This run uses the IHP SG13G2 PDK with a modified .lib file. The gates' delay, capacitance and power values were changed, so the results differ from those of the original IHP SG13G2. The other PDK files (.lef, .gds, wire RC) are unchanged.

<file path="config.mk">
export PLATFORM = ihp-sg13g2
export DESIGN_NAME = dcache_lsu_issue_flat
export DESIGN_NICKNAME = d
export VERILOG_FILES = /design/src/rtl/dcache_lsu_issue_if.sv /design/src/rtl/dcache_lsu_issue.sv /design/src/flat_wrapper.sv
export SDC_FILE = /design/constraint.sdc
export NUM_CORES = 1
export LEC_CHECK = 0
export BUFFER_PORTS_ARGS = -buffer_cell sg13g2_buf_2
export CAP_MARGIN = 25
export CORE_ASPECT_RATIO = 1.1
export CORE_UTILIZATION = 45
export DETAILED_ROUTE_END_ITERATION = 10
export LIB_FILES = /design/modified/sg13g2_stdcell_typ_1p20V_25C.lib
export PLACE_DENSITY = 0.74
export RECOVER_POWER = 50
export SLEW_MARGIN = 10
export SYNTH_ARGS = -nofsm -noshare
export SYNTH_HDL_FRONTEND = slang
export SYNTH_SLANG_ARGS = --single-unit
</file>
<file path="constraint.sdc">
create_clock -name Clk -period 2.1 [get_ports Clk]
set_input_delay 0.315 -clock Clk [delete_from_list [all_inputs] [get_ports Clk]]
set_output_delay 0.315 -clock Clk [all_outputs]
set_load 0.005 [all_outputs]
</file>
<file path="src/rtl/dcache_lsu_issue_if.sv">
// Bundle between the AGUs/ctrl and the DCache stage-1 requester.
// The slave modport is the issue block; master is the environment driving it.
interface dcache_lsu_issue_if #(
    parameter int unsigned ADDR_W = 32,
    parameter int unsigned CNT_W  = 3
);
    logic              DcacheStop;
    logic              DcacheFlash;
    logic              AguLoadValid;
    logic [ADDR_W-1:0] AguLoadAddr;
    logic              AguLoadReady;
    logic              AguStoreValid;
    logic [ADDR_W-1:0] AguStoreAddr;
    logic              AguStoreReady;
    logic              LoadAble;
    logic              LoadReq;
    logic [ADDR_W-1:0] LoadPhyAddr;
    logic              StoreAble;
    logic              StoreReq;
    logic [ADDR_W-1:0] StorePhyAddr;
    logic [CNT_W-1:0]  LoadCount;
    logic [CNT_W-1:0]  StoreCount;

    modport master (
        output DcacheStop, DcacheFlash,
        output AguLoadValid, AguLoadAddr, AguStoreValid, AguStoreAddr,
        output LoadReq, StoreReq,
        input  AguLoadReady, AguStoreReady,
        input  LoadAble, LoadPhyAddr, StoreAble, StorePhyAddr,
        input  LoadCount, StoreCount
    );

    modport slave (
        input  DcacheStop, DcacheFlash,
        input  AguLoadValid, AguLoadAddr, AguStoreValid, AguStoreAddr,
        input  LoadReq, StoreReq,
        output AguLoadReady, AguStoreReady,
        output LoadAble, LoadPhyAddr, StoreAble, StorePhyAddr,
        output LoadCount, StoreCount
    );
endinterface

</file>
<file path="src/rtl/dcache_lsu_issue.sv">
// Load/store address issue queues feeding DCache stage 1, with stall, flush
// and store-to-load word-address hazard blocking.
module dcache_lsu_issue #(
    parameter int unsigned ADDR_W = 32,
    parameter int unsigned DEPTH  = 4,
    parameter int unsigned CNT_W  = 3
) (
    input  logic               Clk,
    input  logic               Rest,
    dcache_lsu_issue_if.slave  bus
);
    localparam int unsigned       PTR_W = $clog2(DEPTH);
    localparam logic [CNT_W-1:0]  FULL  = CNT_W'(DEPTH);

    logic [ADDR_W-1:0] ld_mem_q [DEPTH];
    logic [ADDR_W-1:0] st_mem_q [DEPTH];
    logic [PTR_W-1:0]  ld_rd_q, ld_rd_d, ld_wr_q, ld_wr_d;
    logic [PTR_W-1:0]  st_rd_q, st_rd_d, st_wr_q, st_wr_d;
    logic [CNT_W-1:0]  ld_cnt_q, ld_cnt_d, st_cnt_q, st_cnt_d;

    logic              ld_head_vld, st_head_vld, issue_ok, hazard;
    logic              ld_enq, ld_deq, st_enq, st_deq;
    logic [ADDR_W-1:0] ld_head, st_head;
    logic [PTR_W-1:0]  st_off;

    assign ld_head_vld = (ld_cnt_q != '0);
    assign st_head_vld = (st_cnt_q != '0);
    assign ld_head     = ld_head_vld ? ld_mem_q[ld_rd_q] : '0;
    assign st_head     = st_head_vld ? st_mem_q[st_rd_q] : '0;
    assign issue_ok    = ~bus.DcacheStop & ~bus.DcacheFlash;

    // Any live store entry, including the one issuing now, blocks a same-word load.
    always_comb begin
        hazard = 1'b0;
        st_off = '0;
        for (int i = 0; i < int'(DEPTH); i++) begin
            st_off = PTR_W'(i) - st_rd_q;
            if ((CNT_W'(st_off) < st_cnt_q) &&
                (st_mem_q[i][ADDR_W-1:2] == ld_head[ADDR_W-1:2])) begin
                hazard = 1'b1;
            end
        end
    end

    assign bus.AguLoadReady  = (ld_cnt_q != FULL);
    assign bus.AguStoreReady = (st_cnt_q != FULL);
    assign bus.LoadAble      = ld_head_vld & issue_ok & ~hazard;
    assign bus.StoreAble     = st_head_vld & issue_ok;
    assign bus.LoadPhyAddr   = ld_head;
    assign bus.StorePhyAddr  = st_head;
    assign bus.LoadCount     = ld_cnt_q;
    assign bus.StoreCount    = st_cnt_q;

    assign ld_enq = bus.AguLoadValid & bus.AguLoadReady & ~bus.DcacheFlash;
    assign st_enq = bus.AguStoreValid & bus.AguStoreReady & ~bus.DcacheFlash;
    assign ld_deq = bus.LoadAble & bus.LoadReq;
    assign st_deq = bus.StoreAble & bus.StoreReq;

    always_comb begin
        ld_rd_d  = ld_rd_q;
        ld_wr_d  = ld_wr_q;
        ld_cnt_d = ld_cnt_q;
        st_rd_d  = st_rd_q;
        st_wr_d  = st_wr_q;
        st_cnt_d = st_cnt_q;
        if (bus.DcacheFlash) begin
            ld_rd_d  = '0;
            ld_wr_d  = '0;
            ld_cnt_d = '0;
            st_rd_d  = '0;
            st_wr_d  = '0;
            st_cnt_d = '0;
        end else begin
            if (ld_enq) ld_wr_d = ld_wr_q + PTR_W'(1);
            if (ld_deq) ld_rd_d = ld_rd_q + PTR_W'(1);
            if (st_enq) st_wr_d = st_wr_q + PTR_W'(1);
            if (st_deq) st_rd_d = st_rd_q + PTR_W'(1);
            case ({ld_enq, ld_deq})
                2'b10:   ld_cnt_d = ld_cnt_q + CNT_W'(1);
                2'b01:   ld_cnt_d = ld_cnt_q - CNT_W'(1);
                default: ld_cnt_d = ld_cnt_q;
            endcase
            case ({st_enq, st_deq})
                2'b10:   st_cnt_d = st_cnt_q + CNT_W'(1);
                2'b01:   st_cnt_d = st_cnt_q - CNT_W'(1);
                default: st_cnt_d = st_cnt_q;
            endcase
        end
    end

    always_ff @(posedge Clk) begin
        if (Rest) begin
            ld_rd_q  <= '0;
            ld_wr_q  <= '0;
            ld_cnt_q <= '0;
            st_rd_q  <= '0;
            st_wr_q  <= '0;
            st_cnt_q <= '0;
        end else begin
            ld_rd_q  <= ld_rd_d;
            ld_wr_q  <= ld_wr_d;
            ld_cnt_q <= ld_cnt_d;
            st_rd_q  <= st_rd_d;
            st_wr_q  <= st_wr_d;
            st_cnt_q <= st_cnt_d;
        end
    end

    // Storage needs no reset: entries are only visible through the counters.
    always_ff @(posedge Clk) begin
        if (!Rest && ld_enq) ld_mem_q[ld_wr_q] <= bus.AguLoadAddr;
        if (!Rest && st_enq) st_mem_q[st_wr_q] <= bus.AguStoreAddr;
    end
endmodule

</file>
<file path="src/flat_wrapper.sv">
// flat-port wrapper written by rule: the top's interface ports become plain ports
module dcache_lsu_issue_flat 
#(
    parameter int unsigned ADDR_W = 32,
    parameter int unsigned DEPTH  = 4,
    parameter int unsigned CNT_W  = 3
)
  (Clk, Rest, bus_DcacheStop, bus_DcacheFlash, bus_AguLoadValid, bus_AguLoadAddr, bus_AguStoreValid, bus_AguStoreAddr, bus_LoadReq, bus_StoreReq, bus_AguLoadReady, bus_AguStoreReady, bus_LoadAble, bus_LoadPhyAddr, bus_StoreAble, bus_StorePhyAddr, bus_LoadCount, bus_StoreCount);
  dcache_lsu_issue_if #(.ADDR_W(ADDR_W), .CNT_W(CNT_W)) bus_i ();
  input  logic Clk;
  input  logic Rest;
  input wire logic [$bits(bus_i.DcacheStop)-1:0] bus_DcacheStop;
  input wire logic [$bits(bus_i.DcacheFlash)-1:0] bus_DcacheFlash;
  input wire logic [$bits(bus_i.AguLoadValid)-1:0] bus_AguLoadValid;
  input wire logic [$bits(bus_i.AguLoadAddr)-1:0] bus_AguLoadAddr;
  input wire logic [$bits(bus_i.AguStoreValid)-1:0] bus_AguStoreValid;
  input wire logic [$bits(bus_i.AguStoreAddr)-1:0] bus_AguStoreAddr;
  input wire logic [$bits(bus_i.LoadReq)-1:0] bus_LoadReq;
  input wire logic [$bits(bus_i.StoreReq)-1:0] bus_StoreReq;
  output wire logic [$bits(bus_i.AguLoadReady)-1:0] bus_AguLoadReady;
  output wire logic [$bits(bus_i.AguStoreReady)-1:0] bus_AguStoreReady;
  output wire logic [$bits(bus_i.LoadAble)-1:0] bus_LoadAble;
  output wire logic [$bits(bus_i.LoadPhyAddr)-1:0] bus_LoadPhyAddr;
  output wire logic [$bits(bus_i.StoreAble)-1:0] bus_StoreAble;
  output wire logic [$bits(bus_i.StorePhyAddr)-1:0] bus_StorePhyAddr;
  output wire logic [$bits(bus_i.LoadCount)-1:0] bus_LoadCount;
  output wire logic [$bits(bus_i.StoreCount)-1:0] bus_StoreCount;
  assign bus_i.DcacheStop = bus_DcacheStop;
  assign bus_i.DcacheFlash = bus_DcacheFlash;
  assign bus_i.AguLoadValid = bus_AguLoadValid;
  assign bus_i.AguLoadAddr = bus_AguLoadAddr;
  assign bus_i.AguStoreValid = bus_AguStoreValid;
  assign bus_i.AguStoreAddr = bus_AguStoreAddr;
  assign bus_i.LoadReq = bus_LoadReq;
  assign bus_i.StoreReq = bus_StoreReq;
  assign bus_AguLoadReady = bus_i.AguLoadReady;
  assign bus_AguStoreReady = bus_i.AguStoreReady;
  assign bus_LoadAble = bus_i.LoadAble;
  assign bus_LoadPhyAddr = bus_i.LoadPhyAddr;
  assign bus_StoreAble = bus_i.StoreAble;
  assign bus_StorePhyAddr = bus_i.StorePhyAddr;
  assign bus_LoadCount = bus_i.LoadCount;
  assign bus_StoreCount = bus_i.StoreCount;
  dcache_lsu_issue #(.ADDR_W(ADDR_W), .DEPTH(DEPTH), .CNT_W(CNT_W)) u_core (.Clk(Clk), .Rest(Rest), .bus(bus_i));
endmodule
</file>
<file path="ihp-sg13g2_excerpts/config.mk">
# From ihp-sg13g2/config.mk (excerpt)
# A value set with ?= is a default, which the design's own settings replace.
export DONT_USE_CELLS += \
sg13g2_lgcp_1 \
sg13g2_sighold \
sg13g2_slgcp_1 \
sg13g2_dfrbp_2
export IO_PLACER_V ?= Metal2
export IO_PLACER_H ?= Metal3
export MIN_ROUTING_LAYER    ?= Metal2
export MAX_ROUTING_LAYER    ?= Metal5
</file>
<file path="ihp-sg13g2_excerpts/tech.lef">
# From ihp-sg13g2/lef/sg13g2_tech.lef (excerpt)
LAYER Metal1
  TYPE ROUTING ;
  DIRECTION HORIZONTAL ;
  PITCH 0.42 ;
  WIDTH 0.16 ;
END Metal1
LAYER Metal2
  TYPE ROUTING ;
  DIRECTION VERTICAL ;
  PITCH 0.48 ;
  WIDTH 0.20 ;
END Metal2
LAYER Metal3
  TYPE ROUTING ;
  DIRECTION HORIZONTAL ;
  PITCH 0.42 ;
  WIDTH 0.20 ;
END Metal3
LAYER Metal4
  TYPE ROUTING ;
  DIRECTION VERTICAL ;
  PITCH 0.48 ;
  WIDTH 0.20 ;
END Metal4
LAYER Metal5
  TYPE ROUTING ;
  DIRECTION HORIZONTAL ;
  PITCH 0.42 ;
  WIDTH 0.20 ;
END Metal5
# From ihp-sg13g2/lef/sg13g2_stdcell.lef (excerpt)
SITE CoreSite
  CLASS CORE ;
  SIZE 0.48 BY 3.78 ;
END CoreSite
</file>
<file path="ihp-sg13g2_excerpts/setRC.tcl">
# From ihp-sg13g2/setRC.tcl (excerpt)
# kohm/um and pF/um, for estimates until the routed wires are extracted.
set_layer_rc -layer Metal2 -resistance 2.53519E-03 -capacitance 1.69121E-04
set_layer_rc -layer Metal3 -resistance 1.54329E-03 -capacitance 1.82832E-04
set_layer_rc -layer Metal4 -resistance 6.31424E-04 -capacitance 1.66454E-04
set_layer_rc -layer Metal5 -resistance 6.84051E-04 -capacitance 8.57431E-05
set_wire_rc -signal -resistance 2.07259E-03 -capacitance 1.73072E-04
set_wire_rc -clock -resistance 2.48603E-03 -capacitance 1.44812E-04
</file>
<file path="ihp-sg13g2_excerpts/modified/cells.lib">
/* Modified .lib (not the original IHP SG13G2 values) */
/* Excerpt of the modified library that the flow read. It holds, for a selection of cell families,
   the type with the most instances after synthesis (run 1). It also covers part of the worst setup
   path after synthesis (run 1). Some of that path's arcs have their delay table, with only the
   index points near the path's slews and loads. Where several tables fit an arc's edges, the
   slowest sets its delay; tables that set no delay on this path are left out. The other tables are
   samples, cut to their first index points. Other cells, attributes and tables are omitted. */
/* /design/modified/sg13g2_stdcell_typ_1p20V_25C.lib (modified) */
library (sg13g2_stdcell_typ_1p20V_25C) {
  delay_model : table_lookup;
  capacitive_load_unit (1,pf);
  leakage_power_unit : "1pW";
  time_unit : "1ns";
  voltage_unit : "1V";
  nom_voltage : 1.2;
  power_lut_template (POWER_7x7ds1) {
    variable_1 : input_transition_time;
    variable_2 : total_output_net_capacitance;
  }
  lu_table_template (TIMING_DELAY_7x7ds1) {
    variable_1 : input_net_transition;
    variable_2 : total_output_net_capacitance;
  }
  power_lut_template (passive_POWER_7x1ds1) {
    variable_1 : input_transition_time;
  }
  cell (sg13g2_a22oi_1) {
    area : 10.8486;
    cell_leakage_power : 313.835;
    pin (Y) {
      direction : "output";
      function : "!((A1*A2)+(B1*B2))";
      max_capacitance : 0.3;
      timing () {
        related_pin : "A2";
        timing_sense : negative_unate;
        timing_type : combinational;
        when : "(A1 * B1)";
        cell_rise (TIMING_DELAY_7x7ds1) {
          index_1 ("0.0186, 0.0966");
          index_2 ("0.001, 0.0234");
          values ( \
            "0.0527966, 0.165266", \
            "0.078636, 0.194318" \
          );
        }
      }
    }
    pin (A1) {
      direction : "input";
      capacitance : 0.00319672;
      rise_capacitance : 0.00317299;
      fall_capacitance : 0.00322045;
    }
    pin (A2) {
      direction : "input";
      capacitance : 0.00318856;
      rise_capacitance : 0.00324147;
      fall_capacitance : 0.00313566;
    }
    pin (B1) {
      direction : "input";
      capacitance : 0.00312901;
      rise_capacitance : 0.0032703;
      fall_capacitance : 0.00298772;
    }
    pin (B2) {
      direction : "input";
      capacitance : 0.00310585;
      rise_capacitance : 0.00317115;
      fall_capacitance : 0.00304056;
    }
  }
  cell (sg13g2_and2_1) {
    area : 9.072;
    cell_leakage_power : 279.348;
    pin (X) {
      direction : "output";
      function : "(A*B)";
      max_capacitance : 0.3;
    }
    pin (A) {
      direction : "input";
      capacitance : 0.00251713;
      rise_capacitance : 0.00251893;
      fall_capacitance : 0.00251533;
    }
    pin (B) {
      direction : "input";
      capacitance : 0.00251076;
      rise_capacitance : 0.0025636;
      fall_capacitance : 0.00245791;
    }
  }
  cell (sg13g2_and3_2) {
    area : 12.7008;
    pin (X) {
      direction : "output";
      function : "(A*B*C)";
      max_capacitance : 0.6;
      timing () {
        related_pin : "C";
        timing_sense : positive_unate;
        timing_type : combinational;
        cell_fall (TIMING_DELAY_7x7ds1) {
          index_1 ("0.0186, 0.0966, 0.174");
          index_2 ("0.001, 0.0468");
          values ( \
            "0.0868869, 0.157938", \
            "0.130236, 0.202068", \
            "0.162254, 0.236097" \
          );
        }
      }
    }
    pin (A) {
      direction : "input";
      capacitance : 0.00252892;
      rise_capacitance : 0.00252522;
      fall_capacitance : 0.00253261;
    }
    pin (B) {
      direction : "input";
      capacitance : 0.00249872;
      rise_capacitance : 0.00254512;
      fall_capacitance : 0.00245232;
    }
    pin (C) {
      direction : "input";
      capacitance : 0.00250256;
      rise_capacitance : 0.0025601;
      fall_capacitance : 0.00244502;
    }
  }
  cell (sg13g2_buf_1) {
    area : 7.2576;
    cell_leakage_power : 188.642;
    pin (X) {
      direction : "output";
      function : "A";
      max_capacitance : 0.3;
    }
    pin (A) {
      direction : "input";
      capacitance : 0.00251236;
      rise_capacitance : 0.00254493;
      fall_capacitance : 0.0024798;
    }
  }
  cell (sg13g2_buf_16) {
    area : 45.36;
    pin (X) {
      direction : "output";
      function : "A";
      max_capacitance : 4.8;
      timing () {
        related_pin : "A";
        timing_sense : positive_unate;
        timing_type : combinational;
        cell_rise (TIMING_DELAY_7x7ds1) {
          index_1 ("0.0186, 0.0966, 0.174");
          index_2 ("0.001, 0.3744, 0.624");
          values ( \
            "0.064365, 0.149433, 0.200103", \
            "0.107651, 0.194092, 0.244656", \
            "0.13573, 0.224489, 0.274828" \
          );
        }
      }
    }
    pin (A) {
      direction : "input";
      capacitance : 0.0189254;
      rise_capacitance : 0.0192427;
      fall_capacitance : 0.018608;
    }
  }
  cell (sg13g2_dfrbpq_1) {
    area : 48.9888;
    cell_leakage_power : 755.564;
    pin (Q) {
      direction : "output";
      function : "IQ";
      max_capacitance : 0.3;
      timing () {
        related_pin : "CLK";
        timing_sense : non_unate;
        timing_type : rising_edge;
        cell_rise (TIMING_DELAY_7x7ds1) {
          index_1 ("0.0186, 0.0966");
          index_2 ("0.001, 0.0234");
          values ( \
            "0.196953, 0.279161", \
            "0.244293, 0.327225" \
          );
        }
      }
    }
    pin (CLK) {
      direction : "input";
      capacitance : 0.00218805;
      rise_capacitance : 0.00234579;
      fall_capacitance : 0.00200402;
      internal_power () {
        rise_power (passive_POWER_7x1ds1) {
          index_1 ("0.0186, 0.0966, 0.174");
          values ( \
            "0.0104945, 0.0101275, 0.0101526" \
          );
        }
      }
    }
    pin (D) {
      direction : "input";
      capacitance : 0.0011215;
      rise_capacitance : 0.00111353;
      fall_capacitance : 0.00112948;
    }
    pin (RESET_B) {
      direction : "input";
      capacitance : 0.00401846;
      rise_capacitance : 0.00402631;
      fall_capacitance : 0.00401192;
    }
    ff (IQ,IQN) {
      clear : "RESET_B'";
      clocked_on : "CLK";
      next_state : "D";
    }
  }
  cell (sg13g2_inv_1) {
    area : 5.4432;
    cell_leakage_power : 86.3144;
    pin (Y) {
      direction : "output";
      function : "!(A)";
      max_capacitance : 0.3;
      timing () {
        related_pin : "A";
        timing_sense : negative_unate;
        timing_type : combinational;
        cell_rise (TIMING_DELAY_7x7ds1) {
          index_1 ("0.0186, 0.0966, 0.174");
          index_2 ("0.001, 0.0234, 0.039");
          values ( \
            "0.0220042, 0.0908397, 0.137107", \
            "0.0426217, 0.136296, 0.184406", \
            "0.0529215, 0.172302, 0.226024" \
          );
        }
      }
    }
    pin (A) {
      direction : "input";
      capacitance : 0.00289612;
      rise_capacitance : 0.00294839;
      fall_capacitance : 0.00284387;
    }
  }
  cell (sg13g2_mux2_1) {
    area : 18.144;
    cell_leakage_power : 367.045;
    pin (X) {
      direction : "output";
      function : "(!S*A0)+(S*A1)";
      max_capacitance : 0.3;
      timing () {
        related_pin : "S";
        timing_sense : negative_unate;
        timing_type : combinational;
        when : "(A0 * !A1)";
        cell_fall (TIMING_DELAY_7x7ds1) {
          index_1 ("0.0186, 0.0966");
          index_2 ("0.001, 0.0234");
          values ( \
            "0.117816, 0.173981", \
            "0.146193, 0.202297" \
          );
        }
      }
      internal_power () {
        related_pin : "S";
        rise_power (POWER_7x7ds1) {
          index_1 ("0.0186, 0.0966");
          index_2 ("0.001, 0.0234");
          values ( \
            "0.0132521, 0.0138078", \
            "0.0131187, 0.0136462" \
          );
        }
      }
    }
    pin (A0) {
      direction : "input";
      capacitance : 0.00316983;
      rise_capacitance : 0.00321823;
      fall_capacitance : 0.00312141;
    }
    pin (A1) {
      direction : "input";
      capacitance : 0.00328846;
      rise_capacitance : 0.00333667;
      fall_capacitance : 0.00324024;
    }
    pin (S) {
      direction : "input";
      capacitance : 0.00575735;
      rise_capacitance : 0.00581011;
      fall_capacitance : 0.00570459;
    }
  }
  cell (sg13g2_nand2_1) {
    area : 7.2576;
    cell_leakage_power : 186.865;
    pin (Y) {
      direction : "output";
      function : "!(A*B)";
      max_capacitance : 0.3;
    }
    pin (A) {
      direction : "input";
      capacitance : 0.00308795;
      rise_capacitance : 0.00313257;
      fall_capacitance : 0.00304332;
    }
    pin (B) {
      direction : "input";
      capacitance : 0.00318659;
      rise_capacitance : 0.00331275;
      fall_capacitance : 0.00306041;
    }
  }
  cell (sg13g2_nand3b_1) {
    area : 12.7008;
    pin (Y) {
      direction : "output";
      function : "!(!A_N*B*C)";
      max_capacitance : 0.3;
      timing () {
        related_pin : "A_N";
        timing_sense : positive_unate;
        timing_type : combinational;
        cell_fall (TIMING_DELAY_7x7ds1) {
          index_1 ("0.0186, 0.0966");
          index_2 ("0.001, 0.0234, 0.039");
          values ( \
            "0.0654874, 0.184089, 0.264345", \
            "0.0926297, 0.211248, 0.291733" \
          );
        }
      }
    }
    pin (A_N) {
      direction : "input";
      capacitance : 0.00237814;
      rise_capacitance : 0.0024102;
      fall_capacitance : 0.00234607;
    }
    pin (B) {
      direction : "input";
      capacitance : 0.00318121;
      rise_capacitance : 0.00329431;
      fall_capacitance : 0.0030681;
    }
    pin (C) {
      direction : "input";
      capacitance : 0.00319913;
      rise_capacitance : 0.00332893;
      fall_capacitance : 0.00306933;
    }
  }
  cell (sg13g2_nor2_1) {
    area : 7.2576;
    cell_leakage_power : 141.799;
    pin (Y) {
      direction : "output";
      function : "!(A+B)";
      max_capacitance : 0.3;
    }
    pin (A) {
      direction : "input";
      capacitance : 0.0031319;
      rise_capacitance : 0.00310255;
      fall_capacitance : 0.00316126;
    }
    pin (B) {
      direction : "input";
      capacitance : 0.00300663;
      rise_capacitance : 0.00308255;
      fall_capacitance : 0.0029307;
    }
  }
  cell (sg13g2_nor4_2) {
    area : 21.7728;
    pin (Y) {
      direction : "output";
      function : "!(A+B+C+D)";
      max_capacitance : 0.6;
      timing () {
        related_pin : "B";
        timing_sense : negative_unate;
        timing_type : combinational;
        cell_rise (TIMING_DELAY_7x7ds1) {
          index_1 ("0.0186, 0.0966");
          index_2 ("0.001, 0.0468, 0.078");
          values ( \
            "0.0787375, 0.282095, 0.418635", \
            "0.0975113, 0.301852, 0.438665" \
          );
        }
      }
    }
    pin (A) {
      direction : "input";
      capacitance : 0.00593165;
      rise_capacitance : 0.00586312;
      fall_capacitance : 0.00600016;
    }
    pin (B) {
      direction : "input";
      capacitance : 0.00588867;
      rise_capacitance : 0.0058708;
      fall_capacitance : 0.00590654;
    }
    pin (C) {
      direction : "input";
      capacitance : 0.00584222;
      rise_capacitance : 0.00587115;
      fall_capacitance : 0.00581329;
    }
    pin (D) {
      direction : "input";
      capacitance : 0.00569999;
      rise_capacitance : 0.00589024;
      fall_capacitance : 0.00550974;
    }
  }
  cell (sg13g2_o21ai_1) {
    area : 9.072;
    cell_leakage_power : 273.542;
    pin (Y) {
      direction : "output";
      function : "!((A1+A2)*B1)";
      max_capacitance : 0.3;
      timing () {
        related_pin : "B1";
        timing_sense : negative_unate;
        timing_type : combinational;
        when : "(!A1 * A2)";
        cell_rise (TIMING_DELAY_7x7ds1) {
          index_1 ("0.0186, 0.0966");
          index_2 ("0.001, 0.0234");
          values ( \
            "0.0283082, 0.112172", \
            "0.0539914, 0.159036" \
          );
        }
      }
      internal_power () {
        related_pin : "B1";
        rise_power (POWER_7x7ds1) {
          index_1 ("0.0186, 0.0966, 0.174");
          index_2 ("0.001, 0.0234, 0.039");
          values ( \
            "0.00193328, 0.00251954, 0.00251084", \
            "0.0017582, 0.0022501, 0.00229459", \
            "0.00192746, 0.00208497, 0.00224063" \
          );
        }
      }
    }
    pin (A1) {
      direction : "input";
      capacitance : 0.00252866;
      rise_capacitance : 0.00259813;
      fall_capacitance : 0.00245919;
    }
    pin (A2) {
      direction : "input";
      capacitance : 0.00250545;
      rise_capacitance : 0.00264566;
      fall_capacitance : 0.00236525;
    }
    pin (B1) {
      direction : "input";
      capacitance : 0.00240722;
      rise_capacitance : 0.00247472;
      fall_capacitance : 0.00233973;
    }
  }
  cell (sg13g2_or4_1) {
    area : 14.5152;
    cell_leakage_power : 219.673;
    pin (X) {
      direction : "output";
      function : "(A+B+C+D)";
      max_capacitance : 0.3;
      timing () {
        related_pin : "A";
        timing_sense : positive_unate;
        timing_type : combinational;
        cell_fall (TIMING_DELAY_7x7ds1) {
          index_1 ("0.0186, 0.0966");
          index_2 ("0.001, 0.0234, 0.039");
          values ( \
            "0.208684, 0.306087, 0.352078", \
            "0.238011, 0.335391, 0.382187" \
          );
        }
      }
    }
    pin (A) {
      direction : "input";
      capacitance : 0.00292427;
      rise_capacitance : 0.00293915;
      fall_capacitance : 0.00290939;
    }
    pin (B) {
      direction : "input";
      capacitance : 0.00282178;
      rise_capacitance : 0.00286144;
      fall_capacitance : 0.00278213;
    }
    pin (C) {
      direction : "input";
      capacitance : 0.00278476;
      rise_capacitance : 0.00284237;
      fall_capacitance : 0.00272716;
    }
    pin (D) {
      direction : "input";
      capacitance : 0.00269199;
      rise_capacitance : 0.00280982;
      fall_capacitance : 0.00257415;
    }
  }
  cell (sg13g2_tiehi) {
    area : 7.2576;
    cell_leakage_power : 72.002;
    pin (L_HI) {
      direction : "output";
      function : "1";
    }
  }
  cell (sg13g2_xnor2_1) {
    area : 14.5152;
    cell_leakage_power : 245.406;
    pin (Y) {
      direction : "output";
      function : "!(A^B)";
      max_capacitance : 0.3;
      timing () {
        related_pin : "A";
        timing_sense : non_unate;
        timing_type : combinational;
        cell_rise (TIMING_DELAY_7x7ds1) {
          index_1 ("0.0186, 0.0966");
          index_2 ("0.001, 0.0234");
          values ( \
            "0.0456927, 0.156589", \
            "0.0688278, 0.18361" \
          );
        }
      }
    }
    pin (A) {
      direction : "input";
      capacitance : 0.0059591;
      rise_capacitance : 0.00599428;
      fall_capacitance : 0.00592392;
    }
    pin (B) {
      direction : "input";
      capacitance : 0.00539361;
      rise_capacitance : 0.00541619;
      fall_capacitance : 0.00537103;
    }
  }
}
</file>
The following results are with the modified .lib, not the original.
**Word level (Yosys, flattened, before mapping)**

Memory sizes are Yosys's and may differ from the RTL's. A register that Yosys moved wholly into a read port is not among the register bits.
Cells that the tools add are included.

- Bits in latches: 0
- Input bits: 72
- Memories: 2
- Flip-flop bits (word level): 14
- Output and inout port bits: 74
- ROM bits: 0
- Bits in writable memories: 256
- Word-level logic and storage cells: 75

Memory list:

| memory | words | width | rd ports | clocked after memory_dff | wr ports | line | text |
|---|---|---|---|---|---|---|---|
| u_core.ld_mem_q | 4 | 32 | 1 | 1 | 1 | dcache_lsu_issue.sv:15 | `logic [ADDR_W-1:0] ld_mem_q [DEPTH];` |
| u_core.st_mem_q | 4 | 32 | 5 | 1 | 1 | dcache_lsu_issue.sv:16 | `logic [ADDR_W-1:0] st_mem_q [DEPTH];` |

- Divide/modulo/power cells: 0
- Eq/ne operators: 10
- Shift-type cells: 0
- Mux-type cells: 16
- Reductions and logical operators: 12
- Add/subtract/negate cells: 12
- $lt $le $gt $ge: 4
- Bitwise operators: 13
- Multipliers: 0

Operators with widths:

| cell | count |
|---|---|
| $eq A30 B30 Y1 | 4 |
| $mux W32 | 2 |
| $lt A2 B3 Y1 | 4 |
| $pmux W3 S2 | 2 |
| $and A1 B1 Y1 | 10 |
| $add A2 B1 Y2 const B | 4 |
| $mux W1 | 8 |
| $mux W2 | 4 |
| $add A3 B1 Y3 const B | 2 |
| $logic_and A1 B1 Y1 | 6 |
| $ne A3 B3 Y1 const B | 2 |
| $reduce_bool A3 Y1 | 2 |
| $sub A3 B1 Y3 const B | 2 |
| $eq A2 B1 Y1 const B | 2 |
| $eq A2 B2 Y1 const B | 2 |
| $reduce_bool A2 Y1 | 2 |
| $sub A1 B2 Y2 const A | 2 |
| $sub A2 B2 Y2 const A | 2 |
| $not A1 Y1 | 3 |
| $reduce_or A2 Y1 | 1 |
| $logic_not A1 Y1 | 1 |

**Longest topological paths before layout**

Gate-level depths: netlist (run 1).

- Word-level depth: 13
- Mapped depth: 14
- Mapped depth without buffers: 11

**Worst setup path after synthesis (run 1)**

No wires, ideal clock.

- Path type: reg2reg
- From: reg with a tool-made name
- To: reg u_core.ld_cnt_q[2] (netlist: u_core.bus.LoadCount[2])
- Slack: 229 ps
- Cell stages (with the launch flop): 14
- Data required time: 1949 ps
- Library setup time: 151 ps
- Period minus slack after synthesis: 1871 ps
- Path buffers: 3
- Data arrival time: 1720 ps
- Path through: dfrbpq_1 buf_16 buf_16 mux4_1 buf_4 nand3b_1 o21ai_1 a22oi_1 or4_1 nor4_2 nor3_2 and3_2 a22oi_1 mux2_1

RTL lines:

| element | line | text |
|---|---|---|
| end signal, assigned | dcache_lsu_issue.sv:102 | `ld_cnt_q <= ld_cnt_d;` |
| end, declared | dcache_lsu_issue.sv:19 | `logic [CNT_W-1:0] ld_cnt_q, ld_cnt_d, st_cnt_q, st_cnt_d;` |

**Cells and area after synthesis (run 1), for the excerpt's cell types**

Instances and area:

| cell type | count | area (sq um) |
|---|---|---|
| mux2_1 | 276 | 5007.7 |
| dfrbpq_1 | 274 | 13422.9 |
| buf_1 | 97 | 704.0 |
| nor2_1 | 97 | 704.0 |
| o21ai_1 | 78 | 707.6 |
| inv_1 | 70 | 381.0 |
| a22oi_1 | 63 | 683.5 |
| nand2_1 | 48 | 348.4 |
| and2_1 | 30 | 272.2 |
| xnor2_1 | 20 | 290.3 |
| buf_16 | 7 | 317.5 |
| or4_1 | 6 | 87.1 |
| nand3b_1 | 5 | 63.5 |
| nor4_2 | 4 | 87.1 |
| and3_2 | 2 | 25.4 |
| tiehi | 1 | 7.3 |
| types not in the excerpt (23) | 418 | 6296.0 |
| all cells | 1496 | 29405.4 |

**Slew, load and delay along the worst setup path after synthesis (run 1)**

No wires, ideal clock.

- Path type: reg2reg
- Launch clock arrival: 0.0000 ns

Arcs:

| cell type | timing arc | edge in and out | input transition (ns) | fanout | load (pF) | cell delay (ns) | arrival at the output (ns) |
|---|---|---|---|---|---|---|---|
| dfrbpq_1 | CLK to Q | rise to rise | 0.0000 | 1 | 0.0192 | 0.2525 | 0.2525 |
| buf_16 | A to X | rise to rise | 0.1098 | 7 | 0.1026 | 0.1361 | 0.3886 |
| buf_16 | A to X | rise to rise | 0.0491 | 10 | 0.1121 | 0.1067 | 0.4953 |
| mux4_1 | S0 to X | rise to fall | 0.0490 | 1 | 0.0039 | 0.1877 | 0.6830 |
| buf_4 | A to X | fall to fall | 0.0352 | 7 | 0.0210 | 0.0970 | 0.7800 |
| nand3b_1 | A_N to Y | fall to fall | 0.0362 | 1 | 0.0023 | 0.0787 | 0.8587 |
| o21ai_1 | B1 to Y | fall to rise | 0.0438 | 1 | 0.0032 | 0.0457 | 0.9043 |
| a22oi_1 | A2 to Y | rise to fall | 0.0766 | 1 | 0.0029 | 0.0682 | 0.9726 |
| or4_1 | A to X | fall to fall | 0.0467 | 1 | 0.0059 | 0.2406 | 1.2132 |
| nor4_2 | B to Y | fall to rise | 0.0576 | 2 | 0.0090 | 0.1237 | 1.3369 |
| nor3_2 | B to Y | rise to fall | 0.1034 | 4 | 0.0147 | 0.0568 | 1.3937 |
| and3_2 | C to X | fall to fall | 0.0394 | 2 | 0.0063 | 0.1066 | 1.5003 |
| a22oi_1 | A2 to Y | fall to rise | 0.0294 | 1 | 0.0058 | 0.0806 | 1.5809 |
| mux2_1 | S to X | rise to fall | 0.0764 | 1 | 0.0011 | 0.1392 | 1.7201 |

- Data arrival time: 1.7201 ns
- Data required time: 1.9491 ns
- Slack: 0.2290 ns

The following results are with the modified .lib, not the original.
==> metrics, run 1 <==
minimum clock period after layout around 2500 ps; Syn Area/Cell 19.7 sq um; endpoint type of the worst setup path primary output; vias 13200; drt pass-1 iters 7; Relative slew margins around four fifths; top cells by area, synth dfrbpq_1 (46%), mux2_1 (17%), mux4_1 (8.3%); WL final 76.4 mm; Buffers on Ports 145; total core area 0.0644 sq mm; final net count 2105; VDD IR-drop max 0.0200 V; CTS root buf buf_8; most frequent cell after synthesis mux2_1; YS warnings 1; vias in the first global route 13500; clock-pin slew on the worst setup and hold paths 30 ps; Post-Syn Area ~0.029 sq mm; Worst Max-Slew Pin Slew 488 ps; CP arrival between 2000 and 2500 ps; Bufs on Longest Clock Path 3; dominant synthesized flop cell dfrbpq_1; gr ovfl total 0; CP Class flop to primary output; die width ~280 microns; RSZ-0062 raised after global routing true; MaxCap Viol Count 0; maximum level of the CTS H-tree 3; status finished with violations; Synth area leader dfrbpq_1; fmax a little under 400 MHz; die outline height 303 microns; initial antenna violation count 0; I/O Pins 146; Ant. Diodes 0; Synth top area share 45.6%; RePlAce Congestion 0.650; # clock sinks roughly 270; layout cell share with drive strength beyond 1 13.3%; worst hold path class input pin to flop; final max-slew violation count 0; hold path depth 3; DR iter-0 viols 1289; post-DP HPWL 62.3 mm; Syn Inst Count 1496; Max Clock Skew 17.5 ps; max-fanout violation count 0; number of synthesized register bits 274; setup ws final -436 ps; total global-route track usage 11.6%; Initial Util 45.7%; # hold bufs at CTS 0; Core Util, Final 54.4%; num rows 70; P_leak 2720 nW; startpoint types flop; drt wl/cell 37.5 microns; Fin Hold WS 136 ps; first-pass GRT wire length ~110 mm; TritonCTS clock tree done; area grow syn2layout 19.0%; Tapcell Cnt 0; Worst Path Required 1780 ps; worst skew pair latency 390 ps; Die ar. 0.0845 sq mm; CP max FO 7; Unique masters post-synth 39; post-synthesis sequential area ratio approximately 46%; largest net degree at the start of global routing 9; vias per cell roughly 6.5; failing checks negative setup slack; Post-synth top cells mux2_1 (276), dfrbpq_1 (274), buf_1 (97), nor2_1 (97), o21ai_1 (78); Cell Pwr Density 467 mW/mm^2; final setup violation count 8; R2R depth 14; CTS Buf Count between 40 and 50; Final Hold Vio Count 0; fin crit share 121%; Antenna Nets Post-Route 0; Residual DRC 0
-- worst paths after layout --
path | slack, ps | startpoint | to
setup / recovery | -440 | flop | bus_LoadAble
hold / removal | 140 | bus_AguStoreAddr[19] | u_core.st_mem_q[1][19]$_DFFE_PP_
setup reg to reg | -210 | flop | u_core.bus.LoadCount[2]$_SDFFE_PP0P_
hold reg to reg | 360 | u_core.ld_mem_q[1][0]$_DFFE_PP_ | u_core.ld_mem_q[1][0]$_DFFE_PP_
-- layout make-up --
class / count / area (sq um)
Tie cell: 274 / 1990
Clock buffer: 49 / 2030
Inverter: 78 / 448
Multi-Input combinational cell: 963 / 13500
Timing Repair Buffer: 398 / 3630
Sequential cell: 274 / 13400
Fill cell: 3462 / 29400
Clock inverter: 1 / 10.9
-- flip-flops by register name (all words and copies together), names as in the netlist, named ones only --
name                   cells
u_core.ld_mem_q          128
u_core.ld_rd_q             2
u_core.st_mem_q          128
u_core.bus.StoreCount      3
u_core.ld_wr_q             2
u_core.st_rd_q             2
u_core.st_wr_q             2
u_core.bus.LoadCount       3
-- kinds of logic (layout without fill, tap and decap cells) --
family                 after synthesis  after routing  share of synthesized area (%)
AND/OR/NAND/NOR                    423            423                           13.1
buffers and inverters              258            526                           8.64
multiplexers                       340            340                           25.3
AO/OA/AOI/OAI                      173            173                           5.97
XOR/XNOR                            27             27                           1.33
flip-flops                         274            274                           45.6
other                                1            274                         0.0247
-- report_power, final --
part	internal [W]	switching, W
combinational	0.00139	0.00121
clock	0.00429	0.00155
sequential	0.00742	0.000501
total	0.0131	0.00325
-- stage by stage --
| step | instances | setup TNS (ps) | area (sq um) | power (W) | setup WS, ps |
|---|---|---|---|---|---|
| after floorplan | 1769 | 0 | 31400 | 0.00957 | 229 |
| after global placement | 1966 | -309 | 32800 | 0.0104 | -69.3 |
| after detailed placement | 1966 | -549 | 32800 | 0.0104 | -121 |
| after CTS | 2033 | -720 | 35000 | 0.0162 | -400 |
| after global routing | 2037 | -2510 | 35000 | 0.0167 | -549 |
| final | 2037 | -1220 | 35000 | 0.0164 | -436 |
-- worst max-delay path, cell delays in order (launching register included) --
cell	delay (ps)
dfrbpq_2	250
buf_8	120
buf_16	110
mux4_1	260
buf_1	120
xor2_1	80
o21ai_1	100
a22oi_1	100
or4_1	270
nor4_2	200
nor2_1	50
and2_1	90
buf_2	90
-- metal layers --
metal	up-vias	track usage (%)	wire, microns
Metal1	6390	-	-
Metal2	5986	27.1	35400
Metal3	768	18.0	32600
Metal4	74	2.16	7980
Metal5	-	0.0945	444
-- cell usage in the layout, fill, tap and decap left out, types with 3 or more instances in the layout --
cell | netlist | layout
a21oi_1 | 18 | 18
a221oi_1 | 11 | 11
a22oi_1 | 63 | 63
and2_1 | 30 | 30
and4_1 | 6 | 6
buf_1 | 97 | 205
buf_16 | 7 | 43
buf_2 | 35 | 163
buf_4 | 23 | 12
buf_8 | 18 | 24
dfrbpq_1 | 274 | 272
inv_1 | 70 | 69
inv_2 | 7 | 7
inv_4 | 1 | 3
mux2_1 | 276 | 276
mux4_1 | 64 | 64
nand2_1 | 48 | 47
nand2_2 | 3 | 4
nand2b_1 | 41 | 41
nand3_1 | 28 | 28
nand3b_1 | 5 | 5
nand4_1 | 27 | 27
nor2_1 | 97 | 95
nor2b_1 | 66 | 66
nor3_1 | 24 | 24
nor4_1 | 27 | 25
nor4_2 | 4 | 6
o21ai_1 | 78 | 78
or2_1 | 5 | 5
or4_1 | 6 | 6
tiehi | 1 | 274
xnor2_1 | 20 | 20
xor2_1 | 7 | 7
-- timing repair --
item / CTS / global route
pin swaps: 13 / 4
endpoints found under the setup margin: 8 / 8
resized for setup: 13 / 2
setup buffers: 17 / 5
Power figures use the tool's default switching activity.
==> run 2: changes to the inputs <==
==> constraint.sdc (replaced) <==
create_clock -name Clk -period 3 [get_ports Clk]
set_input_delay 0.45 -clock Clk [delete_from_list [all_inputs] [get_ports Clk]]
set_output_delay 0.45 -clock Clk [all_outputs]
set_load 0.005 [all_outputs]
The following results are with the modified .lib, not the original.
==> metrics, run 2 (synthesis gave the netlist of run 1 again) <==
setup ws final 111 ps (was -436 ps); gr ovfl total 0 (unchanged); Cell Pwr Density 336 mW/mm^2 (was 467 mW/mm^2); max-fanout violation count 0 (unchanged); CP Class flop to primary output (unchanged); Setup WS pre-CTS 357 ps (was -121 ps); share of power burned in registers 49.5% (was 48.5%); Clock power frac 36.1% (was 35.7%); total core area 0.0644 sq mm (unchanged); vias in the first global route 12800 (was 13500); minimum clock period after layout 2890 ps; layout cell share with drive strength beyond 1 12.5% (was 13.3%); I/O Pins 146 (unchanged); first-pass GRT wire length 106 mm (was 110 mm); fin crit share 96.3%; Die ar. 0.0845 sq mm (unchanged); Sw Pwr 0.00221 W (was 0.00325 W); TritonCTS clock tree done (unchanged); Largest regs u_core.ld_mem_q (128), u_core.st_mem_q (128) (unchanged); Worst Max-Slew Pin Slew 615 ps (was 488 ps); Register Area 0.0134 sq mm (unchanged); Tapcell Cnt 0 (unchanged); most frequent cells in the layout mux2_1 (276), tiehi (274), dfrbpq_1 (272) (unchanged); Residual DRC 0 (unchanged); num rows 70 (unchanged); Fin Hold WS 268 ps (was 136 ps); vias 12800 (was 13200); die outline height 303 microns (unchanged); vias per cell 6.75 (was 6.49); Ant. Diodes 0 (unchanged); largest net degree at the start of global routing 9 (unchanged); total global-route track usage 11.2% (was 11.6%); Buffers on Ports 145 (unchanged); Max Clock Skew 10.6 ps (was 17.5 ps); final setup violation count 0 (was 8); final net count 1963 (was 2105); Bufs on Longest Clock Path 3 (unchanged); CTS root buf buf_8 (unchanged); # clock sinks 274 (unchanged); RSZ-0062 raised after global routing false (was true); status finished, final reports clean (was finished with violations); startpoint types flop (unchanged); fmax 346 MHz; Initial Util 45.7% (unchanged); internal cell power 0.00906 W (was 0.0131 W); worst hold path class input pin to flop (unchanged); endpoint type of the worst setup path primary output (unchanged); maximum level of the CTS H-tree 3 (unchanged); most common cell after layout, fill and taps aside mux2_1 (unchanged); initial antenna violation count 0 (unchanged); setup_tns 0 ps (was -1220 ps); area of the multi-input gates 0.0134 sq mm (was 0.0135 sq mm); Post-CTS Setup Bufs 0 (was 17); die width 279 microns (unchanged); drt wl/cell 39.3 microns (was 37.5 microns); RePlAce Congestion 0.663 (was 0.650); Layout fillers 3487 (was 3462); CP arrival 2440 ps (was 2220 ps); Antenna Nets Post-Route 0 (unchanged); CTS Buf Count 44 (unchanged); drt pass-1 iters 5 (was 7); clock-pin slew on the worst setup and hold paths 30 ps (about the same); WL final 74.4 mm (was 76.4 mm); Core Util, Final 52.2% (was 54.4%); MaxCap Viol Count 0 (unchanged); worst skew pair latency 380 ps (was 390 ps); switching share of power 19.6% (was 19.9%); Worst Path Required 2550 ps (was 1780 ps); Gate power share 14.4% (was 15.9%); Final Hold Vio Count 0 (unchanged); VDD IR-drop max 0.00680 V (was 0.0200 V); post-DP HPWL 60.4 mm (was 62.3 mm); DR iter-0 viols 1101 (was 1289); P_leak 2810 nW (was 2720 nW); CP max FO 8 (was 7); final max-slew violation count 0 (unchanged); Relative slew margins 75.5% (was 80.5%); area grow syn2layout 14.2% (was 19.0%)
run 2: critical path, cell delays in order (launching register included):
cell,delay (ps)
dfrbpq_1,340
or3_2,260
buf_1,240
buf_2,210
and2_1,170
a22oi_1,60
o21ai_1,180
nand4_1,130
nor4_1,120
a21oi_2,110
and2_1,140
buf_2,90
run 2: path summary, 6_finish.rpt:
path                            slack, ps                                    to  cells after the start                            startpoint
worst max-delay path                  110                          bus_LoadAble                     11  u_core.bus.LoadCount[0]$_SDFFE_PP0P_
worst min-delay path                  270       u_core.st_mem_q[1][2]$_DFFE_PP_                      3                   bus_AguStoreAddr[2]
worst max register to register        630  u_core.bus.LoadCount[2]$_SDFFE_PP0P_                     11                                  flop
worst min register to register        360      u_core.ld_mem_q[0][31]$_DFFE_PP_                      1      u_core.ld_mem_q[0][31]$_DFFE_PP_
run 2: area by class of cell:
class | count | share of cell area, %
clock inverters | 1 | 0.0324
multi-input cells | 963 | 40.0
flip-flops and latches | 274 | 40.0
repair buffers | 256 | 6.73
tie cells | 274 | 5.92
clock buffers | 49 | 6.03
inverters | 78 | 1.32
run 2: metrics by stage:
step / cells / area [sq um] / power, W
floorplan: 1769 / 31400 / 0.00670
global route: 1895 / 33600 / 0.0115
global placement: 1845 / 31600 / 0.00713
CTS: 1895 / 33600 / 0.0112
finish: 1895 / 33600 / 0.0113
detailed placement: 1845 / 31600 / 0.00716
run 2: power by group through the flow:
stage                     combinational, W  sequential (W)  clock, W
final                              0.00162         0.00558   0.00407
after global routing               0.00170         0.00561   0.00421
after CTS                          0.00156         0.00557   0.00408
after detailed placement           0.00156         0.00561         0
after global placement             0.00153         0.00560         0
after floorplan                    0.00136         0.00535         0
run 2: what timing repair did:
action / 4_1_cts / 5_1_grt
hold buffers: 0 / 0
setup endpoints to repair: 1 / 1
endpoints found under the hold margin: 0 / 0
gates resized for setup: 1 / 6
run 2: metal layers:
layer   wire [microns]  GRT usage, %  part of all wire [%]
Metal2           34600          26.2                    46
Metal3           32100          17.7                    43
Metal4            7100          1.76                   9.5
Metal5             620        0.0452                  0.83
==> run 3: changes to the inputs <==
--- a/config.mk
+++ b/config.mk
@@ -5,6 +5,7 @@
 export SDC_FILE = /design/constraint.sdc
 export NUM_CORES = 1
 export LEC_CHECK = 0
+export ABC_AREA = 1
 export BUFFER_PORTS_ARGS = -buffer_cell sg13g2_buf_2
 export CAP_MARGIN = 25
 export CORE_ASPECT_RATIO = 1.1
The following results are with the modified .lib, not the original.
==> metrics, run 3 <==
die outline height 305 microns (was 303 microns); fin crit share 93.7% (was 96.3%); CP Class flop to primary output (unchanged); Syn Inst Count 2197 (was 1496); max-fanout violation count 0 (unchanged); setup ws final 189 ps (was 111 ps); CP max FO 8 (unchanged); final max-slew violation count 0 (unchanged); worst hold path class input pin to flop (unchanged); Relative slew margins 75.7% (was 75.5%); endpoint type of the worst setup path primary output (unchanged); number of synthesized register bits 274 (unchanged); Max Clock Skew 15.4 ps (was 10.6 ps); YS warnings 1 (unchanged); Die ar. 0.0858 sq mm (was 0.0845 sq mm); maximum level of the CTS H-tree 3 (unchanged); I/O Pins 146 (unchanged); layout cell share with drive strength beyond 1 12.8% (was 12.5%); # hold bufs at CTS 0 (unchanged); min-delay src bus_AguLoadAddr[1] (was bus_AguStoreAddr[2]); Tapcell Cnt 0 (unchanged); largest net degree at the start of global routing 9 (unchanged); Ant. Diodes 0 (unchanged); Metal4 WL 5.25 mm (was 7.10 mm); Antenna Nets Post-Route 0 (unchanged); Post-Syn Area 0.0299 sq mm (was 0.0294 sq mm); startpoint types flop (unchanged); CTS root buf buf_8 (unchanged); drt wl/cell 26.7 microns (was 39.3 microns); Bufs on Longest Clock Path 3 (unchanged); total global-route track usage 11.0% (was 11.2%); Synth top area share 44.8% (was 45.6%); vias in the first global route 15300 (was 12800); dominant synthesized flop cell dfrbpq_1 (unchanged); post-synthesis sequential area ratio 44.8% (was 45.6%); Crit. Startpoint u_core.bus.LoadCount[0]$_SDFFE_PP0P_ (unchanged); Post-CTS Setup Bufs 0 (unchanged); Worst Max-Slew Pin Slew 609 ps (was 615 ps); TritonCTS clock tree done (unchanged); uppermost layer routed Metal5 (unchanged); WL Metal3 31.0 mm (was 32.1 mm); top cells by area, synth dfrbpq_1 (45%), nor2_1 (15%), a21oi_1 (10%) (was dfrbpq_1 (46%), mux2_1 (17%), mux4_1 (8.3%)); worst skew pair latency 390 ps (was 380 ps); initial antenna violation count 0 (unchanged); first-pass GRT wire length 109 mm (was 106 mm); Initial Util 45.5% (was 45.7%); MaxCap Viol Count 0 (unchanged); WL final 72.8 mm (was 74.4 mm); Largest regs u_core.ld_mem_q (128), u_core.st_mem_q (128) (unchanged); final setup violation count 0 (unchanged); area grow syn2layout 16.6% (was 14.2%); Post-synth top cells nor2_1 (627), a21oi_1 (332), dfrbpq_1 (274), nand2_1 (269), inv_1 (194) (was mux2_1 (276), dfrbpq_1 (274), buf_1 (97), nor2_1 (97), o21ai_1 (78)); num rows 71 (was 70); gr ovfl total 0 (unchanged); P_leak 2780 nW (was 2810 nW); vias per cell 5.77 (was 6.75); Core Util, Final 53.0% (was 52.2%); vias 15800 (was 12800); Cell Pwr Density 311 mW/mm^2 (was 336 mW/mm^2); most frequent cell after synthesis nor2_1 (was mux2_1); Synth area leader dfrbpq_1 (unchanged); RePlAce Congestion 0.572 (was 0.663); Worst Path Required 2550 ps (about the same); Setup WS pre-CTS 480 ps (was 357 ps); minimum clock period after layout 2810 ps (was 2890 ps); post-DP HPWL 60.2 mm (was 60.4 mm); die width 281 microns (was 279 microns); CTS resizes 0 (was 1); Unique masters post-synth 29 (was 39); VDD IR-drop max 0.0106 V (was 0.00680 V); RSZ-0062 raised after global routing false (unchanged); final net count 2800 (was 1963); Final Hold Vio Count 0 (unchanged); Layout fillers 3906 (was 3487); wire length on Metal2 36.4 mm (was 34.6 mm); setup_tns 0 ps (unchanged); drt pass-1 iters 5 (unchanged); Syn Area/Cell 13.6 sq um (was 19.7 sq um); clock-pin slew on the worst setup and hold paths 30 ps (about the same); fmax 356 MHz (was 346 MHz); # clock sinks 274 (unchanged); DR iter-0 viols 1152 (was 1101); most frequent cells in the layout nor2_1 (628), a21oi_1 (332), tiehi (274) (was mux2_1 (276), tiehi (274), dfrbpq_1 (272)); status finished, final reports clean (unchanged); Buffers on Ports 145 (unchanged); total core area 0.0658 sq mm (was 0.0644 sq mm); CTS Buf Count 44 (unchanged); most common cell after layout, fill and taps aside nor2_1 (was mux2_1); CP arrival 2360 ps (was 2440 ps); Residual DRC 0 (unchanged)
-- run 3: logic make-up (layout without fill, tap and decap cells) --
logic type	after synthesis	after routing	synth area share, %
other cells	1	274	0.0242
buf+inv	319	581	9.63
flops	274	274	44.8
mux	5	5	0.303
simple gates	1170	1170	31.5
compound gates	403	403	12.5
xor+xnor	25	25	1.21
-- run 3: where the power goes --
group          internal, W  total [W]  switching, W
Sequential         0.00521    0.00545      0.000238
Combinational     0.000528    0.00133      0.000799
Clock              0.00300    0.00409       0.00109
Total              0.00874     0.0109       0.00212
-- run 3: area by class of cell --
cell class                      count  area (sq um)  area share (%)
Sequential cell                   274         13400            38.5
Timing Repair Buffer              332          2680            7.69
Tie cell                          274          1990            5.70
Inverter                          199          1140            3.27
Clock inverter                      1          10.9          0.0312
Multi-Input combinational cell   1603         13600            39.0
Clock buffer                       49          2030            5.81
-- run 3: path summary, 6_finish.rpt --
| kind | endpoint | slack (ps) | depth (start not counted) |
|---|---|---|---|
| worst max-delay path | bus_LoadAble | 190 | 15 |
| worst min-delay path | u_core.ld_mem_q[0][1]$_DFFE_PP_ | 300 | 3 |
| worst max register to register | u_core.bus.LoadCount[2]$_SDFFE_PP0P_ | 640 | 18 |
| worst min register to register | flop | 330 | 2 |
-- run 3: worst max-delay path, cell delays in order (launching register included) --
cell and delay [ps]:
dfrbpq_1 260, nor2_2 90, inv_4 40, nor2_2 150, buf_2 220, buf_1 290, nor2_2 150, xnor2_1 190
nand2_1 80, nor3_1 120, nand2_1 70, nor2_1 50, nand2_1 50, nand2_2 50, nor2_1 60, buf_2 100
-- run 3: stage by stage --
| stage | cell area [sq um] | std cells | power (W) | hold WS, ps |
|---|---|---|---|---|
| 6_report | 34900 | 2732 | 0.0109 | 301 |
| 5_1_grt | 34900 | 2732 | 0.0112 | 259 |
| 4_1_cts | 35000 | 2732 | 0.0109 | 272 |
| 3_5_place_dp | 32900 | 2682 | 0.00678 | 321 |
| 3_3_place_gp | 32900 | 2682 | 0.00674 | 316 |
| 2_1_floorplan | 31900 | 2470 | 0.00630 | 306 |
-- run 3: routing by layer --
| layer | global-route usage, % | vias to the layer above |
|---|---|---|
| Metal5 | 0 | - |
| Metal4 | 0.760 | 13 |
| Metal3 | 16.8 | 659 |
| Metal2 | 27.5 | 7150 |
| Metal1 | - | 7946 |
